<file path="src/rtl/lsu_stage.sv">
// Load/store stage: accepts one op from execute, runs one memory access, retires via a one-cycle writeback pulse.
// Latency: non-memory ops retire 1 cycle after accept; loads retire 1 cycle after the response; stores 1 cycle after the request handshake.
// Backpressure: ex_ready is high only in IDLE; the request is held stable until mem_req_ready; WAIT gives up after RESP_TIMEOUT cycles.
//
// Ports: clk/reset_n (async active-low); ex_* execute handshake and operands; flush kills the in-flight op;
//        mem_req_* request channel; mem_resp_* response channel; wb_* retire pulse; bus_err/misalign_trap error pulses.
// Optional feature: define LSU_MISALIGN_TRAP_EN to trap misaligned loads/stores instead of aligning them down.
module lsu_stage #(
    parameter int RESP_TIMEOUT = 255
) (
    input  logic        clk,
    input  logic        reset_n,
    input  logic        ex_valid,
    output logic        ex_ready,
    input  logic [63:0] ex_result,
    input  logic [63:0] ex_store_data,
    input  logic [6:0]  ex_opcode,
    input  logic [2:0]  ex_funct3,
    input  logic [4:0]  ex_rd,
    input  logic        flush,
    output logic        mem_req_valid,
    input  logic        mem_req_ready,
    output logic [63:0] mem_req_addr,
    output logic        mem_req_we,
    output logic [63:0] mem_req_wdata,
    output logic [7:0]  mem_req_wstrb,
    input  logic        mem_resp_valid,
    input  logic [63:0] mem_resp_data,
    output logic        wb_valid,
    output logic        wb_we,
    output logic [4:0]  wb_rd,
    output logic [63:0] wb_data,
    output logic        bus_err,
    output logic        misalign_trap
);
    localparam logic [1:0] S_IDLE = 2'd0;
    localparam logic [1:0] S_REQ  = 2'd1;
    localparam logic [1:0] S_WAIT = 2'd2;
    localparam logic [1:0] S_DONE = 2'd3;

    localparam logic [6:0] OP_LOAD   = 7'b0000011;
    localparam logic [6:0] OP_STORE  = 7'b0100011;
    localparam logic [6:0] OP_BRANCH = 7'b1100011;

    // Counter only needs to reach RESP_TIMEOUT-1 (the last WAIT cycle).
    localparam int CW = (RESP_TIMEOUT < 3) ? 1 : $clog2(RESP_TIMEOUT);

    // Offset bits that must be zero for a naturally aligned access of this size.
    function automatic logic [2:0] f_low_mask(input logic [1:0] sz);
        case (sz)
            2'd0:    return 3'b000;
            2'd1:    return 3'b001;
            2'd2:    return 3'b011;
            default: return 3'b111;
        endcase
    endfunction

    logic [1:0]    r_state;
    logic          r_live;
    logic [63:0]   r_addr;
    logic [63:0]   r_sdata;
    logic [6:0]    r_opcode;
    logic [2:0]    r_funct3;
    logic [4:0]    r_rd;
    logic [63:0]   r_ldata;
    logic [CW-1:0] r_cnt;
    logic          r_kill;
    logic          r_err;

    logic          w_is_load;
    logic          w_is_store;
    logic [1:0]    w_size;
    logic [2:0]    w_off;
    logic [7:0]    w_size_mask;
    logic [63:0]   w_resp_sh;
    logic [63:0]   w_ld_ext;
    logic          w_accept;
    logic          w_ex_mem;
    logic          w_ex_mis;
    logic          w_mis;
    logic          w_in_req;
    logic          w_done;

    assign w_is_load  = (r_opcode == OP_LOAD);
    assign w_is_store = (r_opcode == OP_STORE);
    assign w_size     = r_funct3[1:0];
    // Align down to the access size; with trapping enabled misaligned ops never reach REQ, so this is a no-op there.
    assign w_off      = r_addr[2:0] & ~f_low_mask(w_size);
    assign w_resp_sh  = mem_resp_data >> {w_off, 3'b000};
    assign w_accept   = ex_valid && ex_ready && !flush;
    assign w_ex_mem   = (ex_opcode == OP_LOAD) || (ex_opcode == OP_STORE);
    assign w_in_req   = (r_state == S_REQ);
    assign w_done     = (r_state == S_DONE);

    always_comb begin
        w_size_mask = 8'hFF;
        case (w_size)
            2'd0:    w_size_mask = 8'h01;
            2'd1:    w_size_mask = 8'h03;
            2'd2:    w_size_mask = 8'h0F;
            default: w_size_mask = 8'hFF;
        endcase
    end

    // funct3[2]=1 selects zero-extension (LBU/LHU/LWU).
    always_comb begin
        w_ld_ext = w_resp_sh;
        case (w_size)
            2'd0:    w_ld_ext = r_funct3[2] ? {56'd0, w_resp_sh[7:0]}
                                            : {{56{w_resp_sh[7]}}, w_resp_sh[7:0]};
            2'd1:    w_ld_ext = r_funct3[2] ? {48'd0, w_resp_sh[15:0]}
                                            : {{48{w_resp_sh[15]}}, w_resp_sh[15:0]};
            2'd2:    w_ld_ext = r_funct3[2] ? {32'd0, w_resp_sh[31:0]}
                                            : {{32{w_resp_sh[31]}}, w_resp_sh[31:0]};
            default: w_ld_ext = w_resp_sh;
        endcase
    end

`ifdef LSU_MISALIGN_TRAP_EN
    logic r_mis;
    assign w_ex_mis      = w_ex_mem && |(ex_result[2:0] & f_low_mask(ex_funct3[1:0]));
    assign w_mis         = r_mis;
    assign misalign_trap = w_done && r_mis;

    always_ff @(posedge clk or negedge reset_n) begin
        if (!reset_n) begin
            r_mis <= 1'b0;
        end else if (w_accept) begin
            r_mis <= w_ex_mis;
        end
    end
`else
    assign w_ex_mis      = 1'b0;
    assign w_mis         = 1'b0;
    assign misalign_trap = 1'b0;
`endif

    always_ff @(posedge clk or negedge reset_n) begin
        if (!reset_n) begin
            r_state  <= S_IDLE;
            r_live   <= 1'b0;
            r_addr   <= '0;
            r_sdata  <= '0;
            r_opcode <= '0;
            r_funct3 <= '0;
            r_rd     <= '0;
            r_ldata  <= '0;
            r_cnt    <= '0;
            r_kill   <= 1'b0;
            r_err    <= 1'b0;
        end else begin
            // Holds ex_ready low until the first edge after reset release.
            r_live <= 1'b1;
            case (r_state)
                S_IDLE: begin
                    if (w_accept) begin
                        r_addr   <= ex_result;
                        r_sdata  <= ex_store_data;
                        r_opcode <= ex_opcode;
                        r_funct3 <= ex_funct3;
                        r_rd     <= ex_rd;
                        r_kill   <= 1'b0;
                        r_err    <= 1'b0;
                        r_state  <= (w_ex_mem && !w_ex_mis) ? S_REQ : S_DONE;
                    end
                end
                S_REQ: begin
                    if (mem_req_ready) begin
                        // Handshake already happened: the access must finish, only the retire is suppressed.
                        if (flush) r_kill <= 1'b1;
                        r_cnt   <= '0;
                        r_state <= w_is_load ? S_WAIT : S_DONE;
                    end else if (flush) begin
                        r_state <= S_IDLE;
                    end
                end
                S_WAIT: begin
                    if (flush) r_kill <= 1'b1;
                    // A response on the timeout cycle takes priority.
                    if (mem_resp_valid) begin
                        r_ldata <= w_ld_ext;
                        r_state <= S_DONE;
                    end else if (r_cnt == CW'(RESP_TIMEOUT - 1)) begin
                        r_err   <= 1'b1;
                        r_state <= S_DONE;
                    end else begin
                        r_cnt <= r_cnt + CW'(1);
                    end
                end
                default: begin
                    // Flush here is handled combinationally on wb_we; the op leaves this cycle anyway.
                    r_kill  <= 1'b0;
                    r_err   <= 1'b0;
                    r_state <= S_IDLE;
                end
            endcase
        end
    end

    assign ex_ready      = r_live && (r_state == S_IDLE);
    assign mem_req_valid = w_in_req;
    assign mem_req_addr  = w_in_req ? {r_addr[63:3], 3'b000} : 64'd0;
    assign mem_req_we    = w_in_req && w_is_store;
    assign mem_req_wdata = w_in_req ? (r_sdata << {w_off, 3'b000}) : 64'd0;
    assign mem_req_wstrb = w_in_req ? (w_size_mask << w_off) : 8'd0;

    assign wb_valid = w_done;
    assign wb_rd    = w_done ? r_rd : 5'd0;
    assign wb_data  = w_done ? (w_is_load ? r_ldata : r_addr) : 64'd0;
    assign wb_we    = w_done && !w_is_store && (r_opcode != OP_BRANCH) && (r_rd != 5'd0)
                      && !r_kill && !flush && !r_err && !w_mis;
    assign bus_err  = w_done && r_err;

endmodule

</file>
<file path="config.mk">
export PLATFORM = asap7
export DESIGN_NAME = lsu_stage
export DESIGN_NICKNAME = d
export VERILOG_FILES = /design/src/rtl/lsu_stage.sv
export SDC_FILE = /design/constraint.sdc
export NUM_CORES = 1
export LEC_CHECK = 0
export BUFFER_PORTS_ARGS = -buffer_cell BUFx3_ASAP7_75t_R
export CORE_ASPECT_RATIO = 1.25
export CORE_MARGIN = 2
export CORE_UTILIZATION = 50
export CORNER = BC
export CTS_CLUSTER_SIZE = 14
export DETAILED_ROUTE_END_ITERATION = 7
export PLACE_DENSITY = 0.85
export SYNTH_ARGS = -nofsm -noshare
export SYNTH_HDL_FRONTEND = slang
export SYNTH_SLANG_ARGS = --single-unit
export TNS_END_PERCENT = 50
</file>
<file path="constraint.sdc">
# times in ps, capacitances in fF
create_clock -name clk -period 250 [get_ports clk]
set_input_delay 50 -clock clk [delete_from_list [all_inputs] [get_ports clk]]
set_output_delay 50 -clock clk [all_outputs]
set_load 5 [all_outputs]
</file>
==> metrics.txt, run 1 <==
Fin Hold WS a little over 6 ps; synth warn 1; Max Freq approximately 3000 MHz; hold path startpoint ex_result[53]; DR iter-0 viols ~800; reg2reg end r_ldata[61]; number of global-route vias before repair between 15k and 20k; Filler cells 1936; Worst-Skew Late Latency 66 ps; Syn-to-layout area delta 39.8%; CTS Buf Count 19; Multi-input gate area approximately 130 um2; Critical Path Start Type flop; Leakage Power 192 nW; share of layout cells above drive strength 1 44.4%; Slew HR approximately half; largest net degree at the start of global routing 51; max cap viols 0; fin area ~320 um2; M3 Wirelength ~4200 um; Post-Route Skew approximately 5.7 ps; flop2flop setup slack -58 ps; Pwr Density between 40000 and 50000 mW/mm2; DRT Pass-1 Iters 4; first-pass GRT wire length between 10000 and 15000 um; crit-path cells BUFx3, INVx2, OR3x2, BUFx6f, AO21x2, OAI21x1, AO22x2, BUFx6f; RSZ-0062 raised after global routing yes; critical path arrival roughly 280 ps; grt ovf 0; final setup margin -78.3 ps; Final setup viols roughly 260; Routed Antenna Nets 0; Slew @ Worst Pin roughly 160 ps; number of clock sinks 220; Port Buf Inserts 420; register area 83.4 um2; post-synth top area share 37.0%; die span in y around 28 um; Critical Path Fanout Max 8; delay-heaviest family, CP buffers and inverters; IO Pins 425; vias between 20k and 25k; dominant cell type by area after synthesis DFFASRHQNx1; Vias/cell 7.92; Final Power approximately 14 mW; post-synthesis cell area roughly 230 um2; final hold violations 0; Nets ~2.8k; Slew Limit Fails 0; Placed Area around 280 um2; Post-Syn Area per Cell 0.131 um2; Area contributors post-synth DFFASRHQNx1 37%, AO21x1 11%, NOR2x1 8.6%, BUFx2 4.9%, OA211x2 4.3%; crit path max-delay cell type DFFASRHQNx1; CP Capture Type primary output; critical path class flop to primary output; Ant. Diodes 0; Initial Utilization between 50% and 60%; Final Routed Wirelength 8320 um; worst r2r src r_funct3[1]; hold depth 3; worst path required time about 200 ps; # DRC 0; worst min path class input port to flop; Finished Core Util between 70 and 80%; hpwl dp 5940 um; RD Place Congestion between 0.6 and 0.7; run status finished, violations left; top routing layer used M7; slowest stage delay, CP roughly 47 ps; H-tree Lvls 1; Placeable Area about 440 um2; die area between 600 and 700 um2; worst r2r path cells 11; crit path time final roughly 330 ps; Seq cells post-synth 220; clock root buffer BUFx8; Clock transition at path regs ~11 ps; Chip Width 23.0 um; Worst Hold Endpoint r_addr[53]; Critical Path Source r_funct3[1]; CP Buf/Inv Count 4; WL M4 1280 um; CTS tree done; Max clock buf depth 3; Peak VDD IR ~0.011 V; WL per Instance around 3.1 um; period utilization 131%; total track usage between 10% and 20%; failing checks setup timing; Yosys cell types 42; FP Rows 87; Synth Instances 1716; sequential-to-total area share from yosys stat a little under two fifths; wire length on M2 2280 um; crit-path most repeated cell BUFx6f
## cells in the mapped netlist (all sizes together)
cell	n
OR3	63
AO32	11
AO211	1
AO21	274
OR5	2
AND4	24
AO31	1
NOR2	222
XOR2	2
OA31	15
OAI21	26
OA21	25
TIELO	1
OA211	83
OR2	28
AO221	35
INV	90
XNOR2	1
NAND3	1
AND2	71
DFFASRHQN	220
TIEHI	1
OR4	6
NAND2	101
BUF	174
AND3	90
AOI211	18
AND5	4
OA22	43
OAI22	16
AO33	1
AOI21	35
AO22	31
## how the worst max path moves through the flow
stage | to | slack, ps | cells after the start
3_3_place_gp | wb_data[29] | -12 | 7
2_1_floorplan | mem_req_wdata[60] | -7 | 9
3_5_place_dp | wb_data[30] | -15 | 7
5_1_grt | wb_data[22] | -86 | 8
4_1_cts | wb_data[3] | -81 | 7
6_report | mem_req_wdata[60] | -78 | 8
## routing by layer
layer | global-route usage [%] | up-vias
M7 | 0.343 | -
M3 | 31.4 | 2272
M5 | 6.16 | 10
M2 | 28.1 | 11400
M1 | - | 7470
M4 | 5.31 | 386
M6 | 0.0191 | 2
## cell type report
class,instances,area share [%]
Clock buffer,19,1.79
Clock inverter,2,0.0694
Inverter,90,1.31
Multi-Input combinational cell,1233,40.6
Sequential cell,220,26.4
Tap cell,174,1.61
Tie cell,225,3.12
Timing Repair Buffer,757,25.1
## worst min-delay path, delay by kind of cell
| kind | cells | cell delay (ps) |
|---|---|---|
| AO/OA/AOI/OAI | 1 | 14 |
| buffers and inverters | 2 | 22 |
## logic make-up (layout without fill, tap and decap cells)
| logic type | after synthesis | after routing | share of synthesized area, % |
|---|---|---|---|
| AOI/OAI and AO/OA | 615 | 615 | 30.8 |
| other | 2 | 225 | 0.0388 |
| DFF | 220 | 220 | 37.0 |
| and+or+nand+nor | 612 | 615 | 24.1 |
| xor gates and xnor gates | 3 | 3 | 0.213 |
| buffers and inverters | 264 | 868 | 7.84 |
## sequential cells by signal, indices dropped and copies added, names as in the netlist
name and count:
r_addr 64, r_ldata 64, r_sdata 64, r_cnt 8, r_opcode 7, r_rd 5
r_funct3 3, r_state 2, r_err 1, r_kill 1, r_live 1
## through the flow
stage,setup TNS (ps),setup WS (ps),cells
CTS,-14220,-80.7,2700
finish,-14333,-78.3,2720
detailed placement,-965,-14.6,2487
global placement,-793,-12.4,2487
floorplan,-124,-6.82,1939
global route,-16168,-86.2,2720
## where the power goes
| part | internal, mW | total [mW] | switching, mW |
|---|---|---|---|
| registers | 2.35 | 3.10 | 0.752 |
| logic | 4.75 | 9.64 | 4.89 |
| clock network | 0.644 | 1.15 | 0.503 |
## timing repair
action                                 in CTS  in global routing
setup endpoints to repair                 247                264
endpoints found under the hold margin     138                  0
hold buffers                              136                  0
gates resized for setup                   274                119
pin swaps                                  78                 56
cloned                                     26                  9
setup buffers                              30                 15
## placed cells by master, fill, tap and decap left out, types with 43 or more instances in the layout
cell type	instances
AND2x2	58
AND3x1	86
AO21x1	265
BUFx2	139
BUFx3	403
BUFx6f	177
DFFASRHQNx1	220
INVx1	82
NAND2x1	84
NOR2x1	211
OA211x2	83
OA22x2	43
OR3x1	59
TIEHIx1	221
Power figures use the tool's default switching activity.
==> inputs of run 2 (changes only) <==
Settings changed: SKIP_LAST_GASP set to 1.
==> run 2 against run 1 <==
Effect of this change: the run still ends with setup timing unresolved; worst setup slack lost 1.5 ps; critical path type unchanged; hold slack hardly changed; count of clock-buffer cells in the layout unchanged; via count rose by 1.1%; utilization shrank 0.31 points; global-route usage about the same; power is 0.40% lower; first-iteration DRC count increased by 5.4%; wire length up 0.20%; clock power barely moved; flip-flop and latch count is the same; die area unchanged.
==> metrics.txt, run 2 (synthesis results as in run 1) <==
Ant. Diodes 0; crit path time final approximately 330 ps; crit path max-delay cell type DFFASRHQNx1; # DRC 0; first-pass GRT wire length ~12000 um; final setup TNS -13962 ps; die area between 600 and 700 um2; Placeable Area approximately 440 um2; Chip Width roughly 23 um; worst min path class input port to flop; critical path class flop to primary output; largest net degree at the start of global routing slightly above 50; total track usage 14.6%; CP Capture Type primary output; Critical Path Start Type flop; Peak VDD IR about 0.013 V; Regs by FF count r_addr: 64 flops, r_ldata: 64 flops, r_sdata: 64 flops; Slew Limit Fails 0; RD Place Congestion about 0.64; Clock transition at path regs between 10 and 15 ps; number of clock sinks 220; Nets 2762; Routed Antenna Nets 0; Max Freq 3030 MHz; Port Buf Inserts 420; die span in y 27.7 um; most frequent cells in the layout 427 x BUFx3, 265 x AO21x1, 221 x TIEHIx1, 220 x DFFASRHQNx1, 211 x NOR2x1; clock root buffer BUFx8; most common cell after layout, fill and taps aside BUFx3; critical path arrival 280 ps; final hold violations 0; Critical Path Fanout Max 7; final setup margin -79.9 ps; CTS tree done; Slew @ Worst Pin around 160 ps; CTS Buf Count 19; Final Power 13.8 mW; Inst Count DP 2487; DRT Pass-1 Iters 4; crit-path cells NAND2x1, OR4x1, OR3x4, BUFx6f, BUFx6f, NAND2x1, OA211x2, BUFx3; slowest stage delay, CP about 45 ps; Initial Utilization slightly above 50%; run status finished, violations left; number of global-route vias before repair 19.5k; Final setup viols ~260; Slew HR about half; vias between 20k and 25k; RSZ-0062 raised after global routing yes; Placed Area between 200 and 300 um2; worst path required time about 200 ps; final std cells w/o fill 2723; H-tree Lvls 1; hpwl dp between 5000 and 6000 um; period utilization 132%; Final Routed Wirelength roughly 8300 um; Pwr Density 44100 mW/mm2; share of layout cells above drive strength 1 between 40% and 50%; WL per Instance slightly above 3 um; post-place setup slack -14.6 ps; max cap viols 0; Leakage Power ~190 nW; grt ovf 0; failing checks setup timing; IO Pins 425; worst r2r path cells 12; Worst-Skew Late Latency 66 ps; hold depth 3; DR iter-0 viols roughly 830; Syn-to-layout area delta 39.2%; Post-Route Skew 5.68 ps; fin area 314 um2; Max clock buf depth 3; FP Rows 87; Vias/cell 8.00; flop2flop setup slack -55 ps
[run 2: routing by layer]
layer  up-vias  GRT usage [%]  routed length, um
M7           -          0.343                 14
M6           4         0.0191                  4
M5           8           6.29                596
M4         392           5.29               1320
M3        2385           31.2               4140
M2       11500           28.0               2260
M1        7476              -                  -
[run 2: worst max-delay path: cells and delay by family (launching register included)]
kind / cells / cell delay [ps]
and+or+nand+nor: 4 / 85
AOI/OAI and AO/OA: 1 / 21
DFF: 1 / 45
buffers and inverters: 3 / 54
[run 2: final cells by class]
| class | instances | area, um2 |
|---|---|---|
| clock buffers | 19 | 5.66 |
| clock inverters | 2 | 0.219 |
| fillers | 1949 | 130 |
| inverters | 90 | 4.14 |
| multi-input cells | 1233 | 128 |
| flip-flops and latches | 220 | 83.4 |
| well taps | 174 | 5.07 |
| tie cells | 225 | 9.84 |
| repair buffers | 760 | 77.6 |
[run 2: what timing repair did]
item	4_1_cts	5_1_grt
cloned	26	12
hold endpoints to repair	138	0
setup buffers	30	16
gates resized for setup	201	141
pin swaps	72	64
hold buffers	136	0
setup endpoints to repair	247	264
[run 2: path summary, 6_finish.rpt]
kind / start / end
min: ex_store_data[52] / r_sdata[52]
max: r_opcode[4] / wb_data[21]
max in group asynchronous: reset_n / r_sdata[37]
min reg2reg: r_cnt[3] / r_cnt[3]
min in group asynchronous: reset_n / r_addr[38]
max reg2reg: r_funct3[1] / r_ldata[9]
[run 2: report_power, final]
| group | switching (mW) | internal [mW] | leakage [nW] |
|---|---|---|---|
| combinational | 4.89 | 4.70 | 157 |
| clock | 0.501 | 0.644 | 5.85 |
| sequential | 0.755 | 2.35 | 25.9 |
[run 2: per-stage QoR]
step	util, %	hold slack [ps]
6_report	70.7	6.07
5_1_grt	70.7	3.07
4_1_cts	69.0	2.66
3_5_place_dp	62.8	39.9
3_3_place_gp	62.8	39.4
2_1_floorplan	-	33.1
==> inputs of run 3 (changes only) <==
Settings changed: RECOVER_POWER set to 100.
==> run 3 against run 2 <==
Effect of this change: the flow still finishes with violations (setup timing); worst setup slack better by 0.58 ps; sequential power hardly changed; cell area is 0.30% lower; register-to-register slack hardly changed; final cell count stayed put; critical endpoint unchanged.
==> metrics.txt, run 3 (synthesis results as in run 1) <==
Final setup viols ~270; Clock transition at path regs approximately 11 ps; hpwl dp 5940 um; switching power 6.14 mW; FP Rows just under 90; CTS tree done; critical path arrival around 280 ps; Fin Hold WS 5.77 ps; post-place setup slack -14.6 ps; Placeable Area about 440 um2; Switching Fraction between 40% and 50%; IO Pins between 400 and 500; worst path required time about 200 ps; Worst-Skew Late Latency 67 ps; Chip Width about 23 um; first-pass GRT wire length 11700 um; worst min path class input port to flop; crit-path cells NAND2x1, OR4x1, OR3x4, BUFx6f, BUFx6f, NAND2x1, OA211x2, BUFx3; vias around 22k; Initial Utilization between 50% and 60%; Nets roughly 2.8k; grt ovf 0; max cap viols 0; # DRC 0; Critical Path Fanout Max 7; share of layout cells above drive strength 1 between 40% and 50%; Multi-input gate area 128 um2; Post-Route Skew 6.51 ps; CTS Buf Count 19; Port Buf Inserts 420; most frequent cells in the layout 416 x BUFx3, 265 x AO21x1, 221 x TIEHIx1, 220 x DFFASRHQNx1, 211 x NOR2x1; final setup margin -79.3 ps; run status finished, violations left; crit path max-delay cell type DFFASRHQNx1; Ant. Diodes 0; die area 638 um2; Clk pwr share under 10%; RSZ-0062 raised after global routing yes; Pwr Density around 44000 mW/mm2; largest net degree at the start of global routing 51; period utilization 132%; die span in y 27.7 um; final hold violations 0; critical path class flop to primary output; register area roughly 83 um2; Max Freq 3040 MHz; Slew HR between 30% and 40%; WL M4 around 1300 um; Slew @ Worst Pin roughly 210 ps; WL per Instance between 3 and 4 um; combinational share of power between 60% and 70%; Sequential Power Share between 20% and 30%; Inst Count DP between 2k and 2.5k; Max clock buf depth 3; DR iter-0 viols between 800 and 900; Filler cells slightly below 2k; Peak VDD IR between 0.01 and 0.015 V; Vias/cell 7.97; Syn-to-layout area delta 38.8%; Routed Antenna Nets 0; crit path time final 329 ps; final std cells w/o fill 2723; Regs by FF count r_addr: 64 flops, r_ldata: 64 flops, r_sdata: 64 flops; H-tree Lvls 1; CP Capture Type primary output; total track usage between 10 and 15%; Pint about 7.7 mW; wire length on M2 2270 um; slowest stage delay, CP 45 ps; clock root buffer BUFx8; failing checks setup timing; DRT Pass-1 Iters 6; Final Routed Wirelength ~8300 um; number of global-route vias before repair 19.5k; RD Place Congestion about 0.64; Slew Limit Fails 0; Leakage Power roughly 190 nW; number of clock sinks 220; M3 Wirelength about 4200 um; Critical Path Start Type flop; most common cell after layout, fill and taps aside BUFx3
-- run 3: worst max-delay path: cells and delay by family (launching register included) --
family          cells  cell delay, ps
flops               1              45
compound gates      1              21
simple gates        4              85
buf+inv             3              54
-- run 3: cell type report --
cell class                 count  share of cell area [%]
clock buffer                  19                    1.81
clock inverter                 2                  0.0699
inverter                      90                    1.32
multi-input combinational   1233                    40.9
sequential                   220                    26.6
tap                          174                    1.62
tie                          225                    3.14
timing repair buffer         760                    24.5
-- run 3: routing by layer --
layer  share of wire (%)  global-route usage (%)
M2                    27                    28.0
M3                    50                    31.2
M4                    16                    5.29
M5                   7.0                    6.29
M6                 0.060                  0.0191
M7                  0.17                   0.343
-- run 3: worst paths after layout --
| check | start | end | slack (ps) | depth (start not counted) |
|---|---|---|---|---|
| max reg2reg | r_funct3[1] | r_ldata[9] | -56 | 12 |
| min reg2reg | r_cnt[3] | r_cnt[3] | 40 | 1 |
| max in group asynchronous | reset_n | r_addr[62] | 104 | 3 |
| max | r_opcode[4] | wb_data[21] | -79 | 8 |
| min | ex_result[53] | r_addr[53] | 6 | 3 |
| min in group asynchronous | reset_n | r_addr[38] | 24 | 2 |
-- run 3: what timing repair did --
item                                    4_1_cts  5_1_grt
endpoints found under the setup margin      247      264
hold buffers                                136        0
cloned                                       26       12
pin swaps                                    72       64
hold endpoints to repair                    138        0
setup buffers                                30       16
gates resized for setup                     201      141
-- run 3: metrics by stage --
stage / power (mW) / util [%] / area [um2] / TNS [ps]
6_report: 13.8 / 70.5 / 313 / -14164
5_1_grt: 14.1 / 70.5 / 313 / -15970
4_1_cts: 13.3 / 69.0 / 306 / -14386
3_5_place_dp: 11.3 / 62.8 / 279 / -965
3_3_place_gp: 11.2 / 62.8 / 279 / -793
2_1_floorplan: 9.37 / - / 239 / -124
-- run 3: power by group through the flow --
stage	combinational (mW)	sequential, mW	clock [mW]
after global placement	8.16	3.08	0
after global routing	9.80	3.13	1.19
final	9.57	3.10	1.14
after CTS	9.05	3.06	1.14
after floorplan	6.40	2.98	0
after detailed placement	8.25	3.09	0
